### src/rtl/majority_vote_ctrl_pkg.sv
// Shared types and constants for the majority voting round controller.
// Imported by the controller, the arbiter and the evaluator.
package majority_vote_ctrl_pkg;

  localparam int N_VOTERS = 4;

  typedef enum logic [1:0] {
    S_IDLE    = 2'd0,
    S_COLLECT = 2'd1,
    S_EVAL    = 2'd2,
    S_DONE    = 2'd3
  } mv_state_t;

  typedef logic [N_VOTERS-1:0] vmask_t;

  function automatic logic [2:0] ones4(input vmask_t v);
    ones4 = 3'(v[0]) + 3'(v[1]) + 3'(v[2]) + 3'(v[3]);
  endfunction

endpackage

### src/rtl/majority_vote_ctrl_if.sv
// Voter-side bus of the voting round controller.
// The master drives start and votes; the slave returns acks and results.
interface majority_vote_ctrl_if;
  import majority_vote_ctrl_pkg::*;

  logic   start;
  vmask_t vote_req;
  vmask_t vote_val;
  vmask_t vote_ack;
  logic   busy;
  logic   done;
  logic   result;
  logic   tie;
  vmask_t missing;

  modport master (
    output start, vote_req, vote_val,
    input  vote_ack, busy, done,
    input  result, tie, missing
  );

  modport slave (
    input  start, vote_req, vote_val,
    output vote_ack, busy, done,
    output result, tie, missing
  );

endinterface

### src/rtl/majority.sv
// Combinational 4-input majority evaluator.
// Y when three or more inputs are 1, Tie when exactly two are.
module Majority
  import majority_vote_ctrl_pkg::*;
(
  input  logic A,
  input  logic B,
  input  logic C,
  input  logic D,
  output logic Y,
  output logic Tie
);

  logic [2:0] w_ones;

  assign w_ones = ones4({A, B, C, D});
  assign Y      = (w_ones >= 3'd3);
  assign Tie    = (w_ones == 3'd2);

endmodule

### src/rtl/majority_vote_ctrl_arb.sv
// Combinational round-robin pick over four requesters.
// Search begins at ptr and wraps 3->0; gnt is one-hot or zero.
module rr_arbiter4
  import majority_vote_ctrl_pkg::*;
(
  input  vmask_t     eligible,
  input  logic [1:0] ptr,
  output vmask_t     gnt,
  output logic [1:0] gnt_idx
);

  logic [1:0] w_idx;

  // Walk from farthest to nearest so the slot closest to ptr wins.
  always_comb begin
    gnt     = '0;
    gnt_idx = 2'd0;
    w_idx   = 2'd0;
    for (int k = N_VOTERS - 1; k >= 0; k--) begin
      w_idx = ptr + 2'(k);
      if (eligible[w_idx]) begin
        gnt          = '0;
        gnt[w_idx]   = 1'b1;
        gnt_idx      = w_idx;
      end
    end
  end

endmodule

### src/rtl/majority_vote_ctrl.sv
// Voting round controller: collects one vote per voter via a
// round-robin grant, with timeout, then registers the majority result.
module majority_vote_ctrl
  import majority_vote_ctrl_pkg::*;
#(
  parameter int TIMEOUT_CYC = 16,
  parameter int CNT_W       = 5
) (
  input logic                 clk,
  input logic                 rst,
  majority_vote_ctrl_if.slave bus
);

  mv_state_t  r_state;
  mv_state_t  w_next;
  vmask_t     r_voted;
  vmask_t     r_votes;
  logic [CNT_W-1:0] r_cnt;
  logic [1:0] r_ptr;
  logic       r_result;
  logic       r_tie;
  vmask_t     r_missing;

  vmask_t     w_elig;
  vmask_t     w_gnt;
  vmask_t     w_ack;
  logic [1:0] w_gidx;
  logic       w_collect;
  logic       w_full;
  logic       w_expire;
  logic       w_maj_y;
  logic       w_maj_tie;

  assign w_collect = (r_state == S_COLLECT);
  assign w_elig    = w_collect ? (bus.vote_req & ~r_voted) : '0;

  rr_arbiter4 u_arb (
    .eligible (w_elig),
    .ptr      (r_ptr),
    .gnt      (w_gnt),
    .gnt_idx  (w_gidx)
  );

  assign w_ack    = w_collect ? w_gnt : '0;
  // Look at the mask including this cycle's grant so EVAL follows the 4th ack.
  assign w_full   = &(r_voted | w_ack);
  assign w_expire = (r_cnt == CNT_W'(TIMEOUT_CYC - 1));

  Majority u_maj (
    .A   (r_votes[3]),
    .B   (r_votes[2]),
    .C   (r_votes[1]),
    .D   (r_votes[0]),
    .Y   (w_maj_y),
    .Tie (w_maj_tie)
  );

  always_comb begin
    w_next = r_state;
    unique case (r_state)
      S_IDLE:    if (bus.start) w_next = S_COLLECT;
      S_COLLECT: if (w_full || w_expire) w_next = S_EVAL;
      S_EVAL:    w_next = S_DONE;
      S_DONE:    w_next = S_IDLE;
      default:   w_next = S_IDLE;
    endcase
  end

  always_ff @(posedge clk or posedge rst) begin
    if (rst) begin
      r_state   <= S_IDLE;
      r_voted   <= '0;
      r_votes   <= '0;
      r_cnt     <= '0;
      r_ptr     <= 2'd0;
      r_result  <= 1'b0;
      r_tie     <= 1'b0;
      r_missing <= '0;
    end else begin
      r_state <= w_next;
      unique case (r_state)
        S_IDLE: begin
          if (bus.start) begin
            r_voted <= '0;
            r_votes <= '0;
            r_cnt   <= '0;
            r_ptr   <= 2'd0;
          end
        end
        S_COLLECT: begin
          r_cnt <= r_cnt + 1'b1;
          if (|w_ack) begin
            r_votes[w_gidx] <= bus.vote_val[w_gidx];
            r_voted         <= r_voted | w_ack;
            r_ptr           <= w_gidx + 2'd1;
          end
        end
        S_EVAL: begin
          r_result  <= w_maj_y;
          r_tie     <= w_maj_tie;
          r_missing <= ~r_voted;
        end
        default: ;
      endcase
    end
  end

  assign bus.vote_ack = w_ack;
  assign bus.busy     = (r_state != S_IDLE);
  assign bus.done     = (r_state == S_DONE);
  assign bus.result   = r_result;
  assign bus.tie      = r_tie;
  assign bus.missing  = r_missing;

endmodule

### src/flat_wrapper.sv
// flat-port wrapper written by rule: the top's interface ports become plain ports
module majority_vote_ctrl_flat import majority_vote_ctrl_pkg::*;
#(
  parameter int TIMEOUT_CYC = 16,
  parameter int CNT_W       = 5
)
  (clk, rst, bus_start, bus_vote_req, bus_vote_val, bus_vote_ack, bus_busy, bus_done, bus_result, bus_tie, bus_missing);
  majority_vote_ctrl_if bus_i ();
  input logic clk;
  input logic rst;
  input wire logic [$bits(bus_i.start)-1:0] bus_start;
  input wire logic [$bits(bus_i.vote_req)-1:0] bus_vote_req;
  input wire logic [$bits(bus_i.vote_val)-1:0] bus_vote_val;
  output wire logic [$bits(bus_i.vote_ack)-1:0] bus_vote_ack;
  output wire logic [$bits(bus_i.busy)-1:0] bus_busy;
  output wire logic [$bits(bus_i.done)-1:0] bus_done;
  output wire logic [$bits(bus_i.result)-1:0] bus_result;
  output wire logic [$bits(bus_i.tie)-1:0] bus_tie;
  output wire logic [$bits(bus_i.missing)-1:0] bus_missing;
  assign bus_i.start = bus_start;
  assign bus_i.vote_req = bus_vote_req;
  assign bus_i.vote_val = bus_vote_val;
  assign bus_vote_ack = bus_i.vote_ack;
  assign bus_busy = bus_i.busy;
  assign bus_done = bus_i.done;
  assign bus_result = bus_i.result;
  assign bus_tie = bus_i.tie;
  assign bus_missing = bus_i.missing;
  majority_vote_ctrl #(.TIMEOUT_CYC(TIMEOUT_CYC), .CNT_W(CNT_W)) u_core (.clk(clk), .rst(rst), .bus(bus_i));
endmodule
### config.mk
export PLATFORM = ihp-sg13g2
export DESIGN_NAME = majority_vote_ctrl_flat
export DESIGN_NICKNAME = d
export VERILOG_FILES = /design/src/rtl/majority_vote_ctrl_pkg.sv /design/src/rtl/majority_vote_ctrl_if.sv /design/src/rtl/majority.sv /design/src/rtl/majority_vote_ctrl_arb.sv /design/src/rtl/majority_vote_ctrl.sv /design/src/flat_wrapper.sv
export SDC_FILE = /design/constraint.sdc
export NUM_CORES = 1
export LEC_CHECK = 0
export ABC_AREA = 1
export BUFFER_PORTS_ARGS = -buffer_cell sg13g2_buf_4
export CORE_UTILIZATION = 45
export DETAILED_ROUTE_END_ITERATION = 6
export PLACE_DENSITY = 0.65
export SLEW_MARGIN = 0
export SYNTH_ARGS = -nofsm -noshare
export SYNTH_HDL_FRONTEND = slang
export SYNTH_SLANG_ARGS = --single-unit
### constraint.sdc
create_clock -name clk -period 2.1 [get_ports clk]
set_clock_uncertainty 0.15 [all_clocks]
set_input_delay 0.42 -clock clk [delete_from_list [all_inputs] [get_ports clk]]
set_output_delay 0.42 -clock clk [all_outputs]
set_load 0.01 [all_outputs]
==> results of run 1 <==
==> flip-flops by register name (all words and copies together), names as in the netlist <==
signal and cells:
u_core.r_votes 4, u_core.r_cnt 5, u_core.r_state 2, u_core.bus.result 1, u_core.r_ptr 2, u_core.r_voted 4
u_core.bus.tie 1, u_core.bus.missing 4
==> power groups by stage <==
stage / combinational (uW) / clock [uW] / sequential (uW)
after global placement: 1230 / 0 / 937
after detailed placement: 1230 / 0 / 938
after CTS: 1250 / 189 / 934
after floorplan: 879 / 0 / 927
final: 1310 / 185 / 937
after global routing: 1480 / 205 / 955
==> how the worst max path moves through the flow <==
stage,cells after the start,to,start
floorplan,14,bus_vote_ack[1],bus_vote_req[3]
global placement,12,bus_vote_ack[2],bus_vote_req[0]
detailed placement,16,bus_vote_ack[1],bus_vote_req[2]
CTS,15,bus_vote_ack[1],u_core.r_ptr[0]$_DFFE_PP0P_
global route,11,bus_vote_ack[2],u_core.r_ptr[1]$_DFFE_PP0P_
finish,11,bus_vote_ack[2],u_core.r_state[0]$_DFFE_PP0P_
==> layout make-up <==
type                            instances  area (um^2)
Sequential cell                        23         1130
Timing Repair Buffer                   43          492
Inverter                               36          212
Fill cell                             375         2570
Clock inverter                          1         5.44
Clock buffer                            5         72.6
Multi-Input combinational cell        177         1540
==> worst register-to-register path: cells and delay by family (launching register included) <==
kind / cells / stage delay, ns
buffers and inverters: 2 / 0.18
DFF: 1 / 0.25
and+or+nand+nor: 15 / 1.09
==> logic make-up (layout without fill, tap and decap cells) <==
| group | count (synthesis) | count (layout) | share of synthesized area |
|---|---|---|---|
| compound gates | 33 | 33 | 0.110 |
| xor+xnor | 2 | 2 | 0.0101 |
| simple gates | 142 | 142 | 0.400 |
| buf+inv | 38 | 85 | 0.0895 |
| flops | 23 | 23 | 0.391 |
==> layer usage <==
layer / up-vias / GRT usage / wire length (um)
Metal1: 855 / - / -
Metal2: 694 / 0.152 / 2900
Metal3: 27 / 0.0973 / 2410
Metal4: 2 / 0 / 158
Metal5: - / 0 / 13
==> layout by cell type, fill, tap and decap left out <==
master | Yosys | final
and3_1 | 1 | 1
buf_2 | 0 | 2
inv_2 | 5 | 6
dfrbpq_2 | 0 | 3
xor2_1 | 1 | 1
buf_4 | 0 | 27
nand2b_2 | 1 | 1
o21ai_1 | 12 | 12
nand3_1 | 17 | 17
nor2_1 | 35 | 29
inv_1 | 30 | 30
a21oi_2 | 2 | 2
buf_1 | 0 | 18
nor2b_1 | 3 | 3
nand2_2 | 9 | 16
nor2_2 | 5 | 11
a21oi_1 | 17 | 17
nand4_1 | 1 | 1
a21o_1 | 1 | 1
and2_1 | 2 | 2
buf_8 | 2 | 1
nand2_1 | 61 | 54
dfrbpq_1 | 23 | 20
xnor2_1 | 1 | 1
inv_4 | 1 | 1
nand2b_1 | 5 | 5
nor3_1 | 2 | 2
a22oi_1 | 1 | 1
==> stage by stage <==
step / area [um^2] / TNS, ns / total power (uW) / hold WS [ns]
after floorplan: 2880 / 0 / 1810 / 0.111
after global placement: 3260 / 0 / 2160 / 0.135
after detailed placement: 3260 / 0 / 2170 / 0.140
after CTS: 3350 / 0 / 2380 / 0.153
after global routing: 3460 / -0.0817 / 2640 / 0.169
final: 3460 / 0 / 2440 / 0.147
==> what timing repair did <==
action | CTS | global route
pin swaps | 0 | 4
endpoints found under the setup margin | 1 | 4
setup buffers | 0 | 7
gates resized for setup | 2 | 16
==> qor.csv, run 1 <==
stage,metric,value,unit
worst_setup_path,Crit path arrival time,1.43,ns
routing,initial DRC count,81,
global_route,GRT Overall Usage,0.0607,
power,pwr/cell area,705,nW/um^2
sta,max-fanout violation count,0,
worst_hold_path,Hold WC Path Type,register to register,
clocking,clock-pin transition on the worst setup and hold timing paths,0.05,ns
cells_and_area,area delta synth->final,20.0,%
die,tapcells inserted,0,
sta,Tcrit/Tclk final,0.952,
sta,setup violators final,0,
sta,RSZ-0062 raised after global routing,yes,
power,maximum vdd drop,0.00710,V
worst_setup_path,R2R Setup Slk,0.31,ns
power,Sequential Power Share,0.385,
placed_design,I/O Buffers,22,
routing,mean routed wirelength per cell,19.2,um
clocking,CTS H-tree lvls,2,
clocking,Clock Tree Root,buf_4,
yosys,"top cells by area, synth","dfrbpq_1 (39%), nand2_1 (15%), nor2_1 (8.8%)",
power,Net Switching,958,uW
global_route,global-route wire length before repair,8.88,mm
clocking,CTS Buffer Depth,2,
yosys,Yosys warning count,1,
clocking,"Hold-fix buffers, CTS",0,
yosys,syn_nets,249,
run,Max-Cap Viols,0,
global_route,grt ovf,0,
yosys,post-synthesis cell area,2880,um^2
sta,Tmin final,2.00,ns
yosys,Synth Flop Type,dfrbpq_1,
worst_setup_path,crit path max fanout,4,
worst_setup_path,cell family with most CP delay,simple AND/OR/NAND/NOR gates,
placed_design,placed insts,272,
power,P_leak,0.173,uW
worst_hold_path,hold path cells,2,
yosys,"Seq/Total Area, Yosys",0.391,
cells_and_area,share of cells above drive strength 1,0.246,
worst_setup_path,Critical Setup Path Class,register to primary output,
die,number of I/O pins,23,
routing,drc violations,0,
sta,final worst setup slack,0.100,ns
yosys,top-count cell post-synth,nand2_1,
power,Clk pwr share,0.076,
global_route,initial antenna violation count,0,
yosys,Synth top area share,0.391,
clocking,Skew-Pair Late Insertion Delay,0.19,ns
sta,Worst Max-Slew Pin Slew,0.253,ns
clocking,number of CTS-inserted buffers,5,
die,die area,13200,um^2
worst_setup_path,RR Startpoint,u_core.r_ptr[0]$_DFFE_PP0P_,
status,outcome,"complete, no violations",
placed_design,hpwl dp,4.45,mm
power,Comb power frac,0.539,
worst_setup_path,crit-path most repeated cell,nand2_2,
cells_and_area,final core utilization,0.574,
clocking,CTS tree,done,
worst_hold_path,Hold Path Sink,u_core.r_cnt[3]$_DFFE_PP0P_,
yosys,Syn Inst Count,238,
routing,Vias,1578,
die,core area,6020,um^2
worst_setup_path,r2r endpoint,u_core.r_votes[2]$_DFFE_PP0P_,
die,Die H,115,um
worst_setup_path,"Req. time, crit path",1.53,ns
worst_setup_path,Crit-path slowest cell,dfrbpq_2,
die,die extent in x,115,um
routing,detailed-route wire length,5.48,mm
yosys,"flops & latches, synth",23,
placed_design,Placer Congestion,0.476,
worst_setup_path,startpoint types,register,
worst_setup_path,Worst R2R Path Depth,17,
global_route,largest net degree at the start of global routing,9,
cells_and_area,Nets,297,
worst_setup_path,crit path cell chain,inv_4 -> nor2_2 -> buf_2 -> buf_1 -> nand3_1 -> nand2_2 -> a21oi_1 -> nand2_1 -> o21ai_1 -> nand2_2 -> buf_4,
worst_hold_path,HP Start,u_core.r_cnt[3]$_DFFE_PP0P_,
die,Initial Utilization,0.478,
sta,worst slew margin relative to its limit,0.899,
worst_setup_path,crit path buf inv count,4,
routing,DR pass1 iterations,4,
sta,Max Clk Rate,500,MHz
worst_setup_path,CP peak stage delay,0.20,ns
routing,DR vias/cell,5.54,
cells_and_area,"non-filler cells, final",285,
yosys,Synth cell types,24,
yosys,commonest cells in the netlist,"nand2_1 (61), nor2_1 (35), inv_1 (30), dfrbpq_1 (23)",
yosys,cell taking the most area after synthesis,dfrbpq_1,
die,cell row count,20,
power,Pint,1480,uW
power,switch share,0.393,
cells_and_area,n_diodes,0,
yosys,syn avg cell area,12.1,um^2
routing,remaining antenna violation count after routing,0,
global_route,vias in the first global route,1530,
clocking,clock sinks,23,
placed_design,pre-CTS WS,0.0406,ns
worst_setup_path,Worst Setup End Kind,primary output,
sta,"Slew Viols, Final",0,
sta,final hold vios,0,
No activity file was read; power rests on OpenSTA's default activity.
==> inputs of run 2 (changes only) <==
--- a/config.mk
+++ b/config.mk
@@ -5,11 +5,10 @@
 export SDC_FILE = /design/constraint.sdc
 export NUM_CORES = 1
 export LEC_CHECK = 0
-export ABC_AREA = 1
 export BUFFER_PORTS_ARGS = -buffer_cell sg13g2_buf_4
 export CORE_UTILIZATION = 45
 export DETAILED_ROUTE_END_ITERATION = 6
-export PLACE_DENSITY = 0.65
+export PLACE_DENSITY = 0.66
 export SLEW_MARGIN = 0
 export SYNTH_ARGS = -nofsm -noshare
 export SYNTH_HDL_FRONTEND = slang
==> qor.csv, run 2 <==
stage,metric,value,unit,change
status,outcome,"complete, no violations",,
sta,setup_tns,0,ns,unchanged
yosys,cell taking the most area after synthesis,dfrbpq_1,,
yosys,"top cells by area, synth","dfrbpq_1 (45%), o21ai_1 (8.2%), a21o_1 (3.5%)",,
routing,DR pass1 iterations,4,,unchanged
yosys,Synth top area share,0.445,,+0.0539
routing,initial DRC count,100,,+23%
clocking,CTS Buffer Depth,2,,unchanged
clocking,clock sinks,23,,unchanged
worst_setup_path,crit path max fanout,8,,+4
cells_and_area,number of flip-flops under the largest register name,5,,unchanged
routing,detailed-route wire length,4.45,mm,-19%
yosys,syn avg cell area,15.4,um^2,+28%
die,core area,5340,um^2,-11%
yosys,Synth Flop Type,dfrbpq_1,,
sta,final hold vios,0,,unchanged
die,Initial Utilization,0.474,,-0.00433
yosys,largest family of logic cells by synthesized area,simple AND/OR/NAND/NOR gates,,
clocking,clock-pin transition on the worst setup and hold timing paths,0.05,ns,about the same
clocking,number of CTS-inserted buffers,5,,unchanged
die,number of I/O pins,23,,unchanged
sta,"Slew Viols, Final",0,,unchanged
clocking,CTS tree,done,,
sta,max-fanout violation count,0,,unchanged
yosys,Yosys warning count,1,,unchanged
yosys,Synth cell types,31,,+29%
worst_setup_path,"Req. time, crit path",1.53,ns,about the same
power,Pint,1360,uW,-7.8%
worst_hold_path,Hold WC Path Type,register to register,,
clocking,number of post-CTS setup repair buffers,0,,unchanged
global_route,largest net degree at the start of global routing,9,,unchanged
placed_design,Area after DPL,2810,um^2,-14%
power,pwr/cell area,692,nW/um^2,-1.8%
routing,drc violations,0,,unchanged
sta,Tcrit/Tclk final,0.906,,-0.0469
worst_setup_path,Critical Setup Path Class,register to primary output,,
yosys,syn_nets,175,,-30%
power,maximum vdd drop,0.00775,V,+9.0%
cells_and_area,"commonest non-fill, non-tap cells in the layout","buf_4 (27), o21ai_1 (23), dfrbpq_1 (23)",,
power,Clk pwr share,0.092,,+0.016
cells_and_area,n_diodes,0,,unchanged
yosys,mux contribution to synthesized area,0.0287,,+0.0287
worst_setup_path,Crit path arrival time,1.33,ns,-0.10 ns
yosys,Syn Inst Count,164,,-31%
die,die extent in x,110,um,-4.3%
yosys,post-synthesis compound-gate area fraction,0.170,,+0.0602
global_route,vias in the first global route,1241,,-19%
global_route,GRT Overall Usage,0.0551,,-0.00560
sta,Max Clk Rate,526,MHz,+5.2%
sta,RSZ-0062 raised after global routing,no,,
clocking,CTS H-tree lvls,2,,unchanged
die,die area,12100,um^2,-8.5%
yosys,"flops & latches, synth",23,,unchanged
yosys,commonest cells in the netlist,"dfrbpq_1 (23), o21ai_1 (23), inv_1 (13), nand2_1 (12)",,
cells_and_area,"most common cell after layout, fill and taps aside",buf_4,,
yosys,simple-gate share of the synthesized area,0.275,,-0.124
cells_and_area,share of cells above drive strength 1,0.200,,-0.0456
clocking,Clock Tree Root,buf_4,,
global_route,global-route wire length before repair,7.43,mm,-16%
cells_and_area,Nets,207,,-30%
yosys,"Seq/Total Area, Yosys",0.445,,+0.0539
worst_setup_path,Worst Setup End Kind,primary output,,
die,cell row count,19,,-5.0%
cells_and_area,Reg with most FFs,u_core.r_cnt,,
yosys,XOR/XNOR Fraction of Synth Area,0.0115,,+0.00139
power,switch share,0.321,,-0.0725
die,Die H,110,um,-4.3%
power,Comb power frac,0.413,,-0.126
routing,Vias,1233,,-22%
global_route,grt ovf,0,,unchanged
cells_and_area,area delta synth->final,14.5,%,
sta,worst slew margin relative to its limit,0.896,,-0.00271
global_route,initial antenna violation count,0,,unchanged
routing,DR vias/cell,6.32,,+14%
cells_and_area,Layout fillers,324,,-14%
power,Sequential Power Share,0.495,,+0.110
placed_design,hpwl dp,3.48,mm,-22%
yosys,post-synthesis cell area,2530,um^2,-12%
worst_setup_path,startpoint types,register,,
routing,mean routed wirelength per cell,22.8,um,+19%
die,tapcells inserted,0,,unchanged
sta,Tmin final,1.90,ns,-0.0985 ns
clocking,Skew-Pair Late Insertion Delay,0.19,ns,about the same
run,Max-Cap Viols,0,,unchanged
power,Net Switching,643,uW,-33%
placed_design,I/O Buffers,22,,unchanged
sta,Worst Max-Slew Pin Slew,0.260,ns,+0.00681 ns
power,P_leak,0.165,uW,-4.6%
cells_and_area,"Design Area, Final",2900,um^2,-16%
placed_design,Placer Congestion,0.510,,+7.3%
sta,setup violators final,0,,unchanged
routing,remaining antenna violation count after routing,0,,unchanged
[run 2: area by class of cell]
| type | instances | area [um^2] | share of cell area |
|---|---|---|---|
| clock buffer | 5 | 72.6 | 0.0250 |
| clock inverter | 1 | 5.44 | 0.00188 |
| inverter | 13 | 70.8 | 0.0244 |
| multi-input combinational | 122 | 1240 | 0.426 |
| sequential | 23 | 1130 | 0.389 |
| timing repair buffer | 31 | 386 | 0.133 |
[run 2: path summary, 6_finish.rpt]
path                                              startpoint                           endpoint  slack [ns]  cells past startpoint
max                            u_core.r_state[1]$_DFFE_PP0P_                    bus_vote_ack[2]        0.20                      6
min                        u_core.bus.missing[2]$_DFFE_PP0P_  u_core.bus.missing[2]$_DFFE_PP0P_        0.14                      2
max reg2reg                    u_core.r_state[1]$_DFFE_PP0P_      u_core.r_state[0]$_DFFE_PP0P_        0.47                      7
min reg2reg                u_core.bus.missing[2]$_DFFE_PP0P_  u_core.bus.missing[2]$_DFFE_PP0P_        0.14                      2
max in group asynchronous                                rst      u_core.r_voted[3]$_DFFE_PP0P_        1.14                      3
min in group asynchronous                                rst      u_core.r_state[1]$_DFFE_PP0P_        0.37                      2
[run 2: worst max-delay path: stages (launching register included)]
cell and delay, ns:
dfrbpq_1 0.26, nand2b_2 0.17, buf_2 0.14, nor3_1 0.18, a22oi_1 0.20, inv_1 0.08
buf_4 0.11
[run 2: per-layer routing]
metal | GRT usage | vias to the layer above | routed length, um
Metal1 | - | 652 | -
Metal2 | 0.143 | 544 | 2360
Metal3 | 0.0846 | 37 | 1900
Metal4 | 0 | 0 | 190
Metal5 | 0 | - | 0
[run 2: logic make-up (layout without fill, tap and decap cells)]
group / count (synthesis) / count (layout)
AND/OR/NAND/NOR: 74 / 74
XOR/XNOR: 2 / 2
AO/OA/AOI/OAI: 42 / 42
flip-flops: 23 / 23
buffers and inverters: 19 / 50
multiplexers: 4 / 4
[run 2: per-stage QoR]
stage          total power, uW  worst slack (ns)  utilization  instances  hold WS, ns
2_1_floorplan             1620             0.601            -        164        0.127
3_3_place_gp              1810             0.348        0.526        189        0.123
3_5_place_dp              1820             0.311        0.526        189        0.128
4_1_cts                   2010             0.137        0.541        195        0.141
5_1_grt                   2150            0.0425        0.542        195        0.163
6_report                  2000             0.198        0.542        195        0.137
[run 2: repair_timing]
item,CTS,global route
endpoints found under the setup margin,0,1
hold buffers,0,0
gates resized for setup,0,1
[run 2: power by group through the flow]
stage	clock (uW)	combinational (uW)	sequential, uW
2_1_floorplan	0	655	968
3_3_place_gp	0	809	998
3_5_place_dp	0	816	1010
4_1_cts	192	825	996
5_1_grt	207	929	1020
6_report	184	828	993
==> inputs of run 3 (changes only) <==
--- a/config.mk
+++ b/config.mk
@@ -6,6 +6,7 @@
 export NUM_CORES = 1
 export LEC_CHECK = 0
 export BUFFER_PORTS_ARGS = -buffer_cell sg13g2_buf_4
+export CORE_MARGIN = 24
 export CORE_UTILIZATION = 45
 export DETAILED_ROUTE_END_ITERATION = 6
 export PLACE_DENSITY = 0.66
==> qor.csv, run 3 (same netlist as run 2, synthesis figures left out) <==
stage,metric,value,unit,change
routing,mean routed wirelength per cell,23.2,um,+1.5%
routing,drc violations,0,,unchanged
placed_design,I/O Buffers,22,,unchanged
sta,setup_tns,0,ns,unchanged
clocking,CTS H-tree lvls,2,,unchanged
status,outcome,"complete, no violations",,
clocking,post_cts resized,0,,unchanged
sta,"Slew Viols, Final",0,,unchanged
global_route,initial antenna violation count,0,,unchanged
cells_and_area,number of flip-flops under the largest register name,5,,unchanged
die,cell row count,19,,unchanged
clocking,Clock Tree Root,buf_4,,
worst_setup_path,cell family with most CP delay,simple AND/OR/NAND/NOR gates,,
worst_setup_path,crit path max fanout,8,,unchanged
die,Initial Utilization,0.471,,-0.00304
worst_setup_path,Worst Setup End Kind,primary output,,
power,pwr/cell area,697,nW/um^2,+0.71%
die,tapcells inserted,0,,unchanged
routing,initial DRC count,61,,-39%
worst_setup_path,Crit-path slowest cell,dfrbpq_1,,
placed_design,Placer Congestion,0.511,,+0.16%
sta,Tmin final,1.87,ns,-0.0348 ns
global_route,vias in the first global route,1263,,+1.8%
worst_hold_path,Hold Path Sink,u_core.bus.missing[1]$_DFFE_PP0P_,,
die,die area,15100,um^2,+25%
routing,Vias,1211,,-1.8%
placed_design,Area after DPL,2800,um^2,-0.32%
sta,final worst setup slack,0.233,ns,+0.0348 ns
die,Die H,123,um,+12%
worst_setup_path,Critical Setup Path Class,register to primary output,,
die,number of I/O pins,23,,unchanged
worst_hold_path,Hold WC Path Type,register to register,,
global_route,GRT Overall Usage,0.0430,,-0.0120
cells_and_area,Reg with most FFs,u_core.r_cnt,,
routing,remaining antenna violation count after routing,0,,unchanged
clocking,number of post-CTS setup repair buffers,0,,unchanged
worst_setup_path,crit path cell chain,nand2b_2 -> nor3_1 -> a22oi_1 -> inv_1 -> buf_4,,
run,Max-Cap Viols,0,,unchanged
clocking,CTS Buffer Depth,2,,unchanged
routing,detailed-route wire length,4.49,mm,+1.0%
worst_setup_path,RR Startpoint,u_core.r_state[1]$_DFFE_PP0P_,,
cells_and_area,share of cells above drive strength 1,0.191,,-0.00928
worst_setup_path,startpoint types,register,,
clocking,clock sinks,23,,unchanged
worst_hold_path,hold path cells,2,,unchanged
sta,worst slew margin relative to its limit,0.897,,about the same
cells_and_area,area delta synth->final,13.8,%,
placed_design,pre-CTS WS,0.326,ns,+0.0154 ns
cells_and_area,Nets,206,,-0.48%
power,maximum vdd drop,0.00398,V,-49%
die,core area,5380,um^2,+0.65%
clocking,CTS tree,done,,
routing,DR vias/cell,6.24,,-1.3%
clocking,Skew-Pair Late Insertion Delay,0.19,ns,about the same
worst_setup_path,r2r endpoint,u_core.r_ptr[0]$_DFFE_PP0P_,,
sta,Worst Max-Slew Pin Slew,0.258,ns,-0.00210 ns
worst_setup_path,"Req. time, crit path",1.53,ns,about the same
sta,RSZ-0062 raised after global routing,no,,
worst_hold_path,HP Start,u_core.bus.missing[1]$_DFFE_PP0P_,,
worst_setup_path,CP peak stage delay,0.26,ns,about the same
worst_setup_path,Worst R2R Path Depth,7,,unchanged
power,final total power,2010,uW,+0.15%
global_route,largest net degree at the start of global routing,9,,unchanged
worst_setup_path,Crit path arrival time,1.30,ns,-0.03 ns
clocking,number of CTS-inserted buffers,5,,unchanged
sta,setup violators final,0,,unchanged
sta,final hold vios,0,,unchanged
cells_and_area,"commonest non-fill, non-tap cells in the layout","buf_4 (27), o21ai_1 (23), dfrbpq_1 (23)",,
global_route,grt ovf,0,,unchanged
cells_and_area,"Design Area, Final",2880,um^2,-0.56%
cells_and_area,"most common cell after layout, fill and taps aside",buf_4,,
die,die extent in x,123,um,+12%
cells_and_area,n_diodes,0,,unchanged
sta,Tcrit/Tclk final,0.889,,-0.0166
power,P_leak,0.170,uW,+2.9%
global_route,global-route wire length before repair,7.46,mm,+0.39%
sta,Max Clk Rate,536,MHz,+1.9%
placed_design,hpwl dp,3.57,mm,+2.5%
worst_setup_path,R2R Setup Slk,0.51,ns,+0.04 ns
cells_and_area,final core utilization,0.536,,-0.00651
clocking,clock-pin transition on the worst setup and hold timing paths,0.04,ns,about the same
clocking,"Hold-fix buffers, CTS",0,,unchanged
sta,max-fanout violation count,0,,unchanged
worst_setup_path,crit path buf inv count,2,,-1
routing,DR pass1 iterations,4,,unchanged
-- run 3: cell types whose count changed in the layout (fill, tap and decap cells not counted), sizes merged --
| cell | delta |
|---|---|
| buf | -1 |
-- run 3: cell type report --
type,instances,area [um^2]
inverters,13,70.8
flip-flops and latches,23,1130
multi-input cells,122,1230
clock inverters,1,5.44
clock buffers,5,72.6
fillers,315,2500
repair buffers,30,377
-- run 3: worst max-delay path by stage --
stage,start,endpoint,cells after the start
2_1_floorplan,bus_vote_req[3],u_core.r_state[0]$_DFFE_PP0P_,6
3_3_place_gp,bus_vote_req[2],bus_vote_ack[2],6
3_5_place_dp,bus_vote_req[2],bus_vote_ack[2],6
4_1_cts,u_core.r_state[1]$_DFFE_PP0P_,bus_vote_ack[2],5
5_1_grt,u_core.r_state[1]$_DFFE_PP0P_,bus_vote_ack[2],5
6_report,u_core.r_state[1]$_DFFE_PP0P_,bus_vote_ack[2],5
-- run 3: worst min-delay path: cells and delay by family (launching register included) --
kind,cells,cell delay [ns]
flip-flops,1,0.18
AND/OR/NAND/NOR,1,0.04
AO/OA/AOI/OAI,1,0.04
-- run 3: per-stage QoR --
| stage | hold slack [ns] | cells |
|---|---|---|
| 3_3_place_gp | 0.124 | 188 |
| 3_5_place_dp | 0.129 | 188 |
| 6_report | 0.135 | 194 |
| 4_1_cts | 0.141 | 194 |
| 5_1_grt | 0.165 | 194 |
| 2_1_floorplan | 0.127 | 164 |
-- run 3: layer usage --
layer	vias up	part of all wire	global-route usage	routed length [um]
Metal1	648	-	-	-
Metal2	532	0.53	0.107	2380
Metal3	31	0.45	0.0696	2010
Metal4	0	0.023	0	105
Metal5	-	0	0	0
-- run 3: power breakdown --
part	switching (uW)	internal [uW]	total (uW)
Clock	96.5	89.3	186
Sequential	134	862	996
Combinational	421	405	826
Total	651	1360	2010
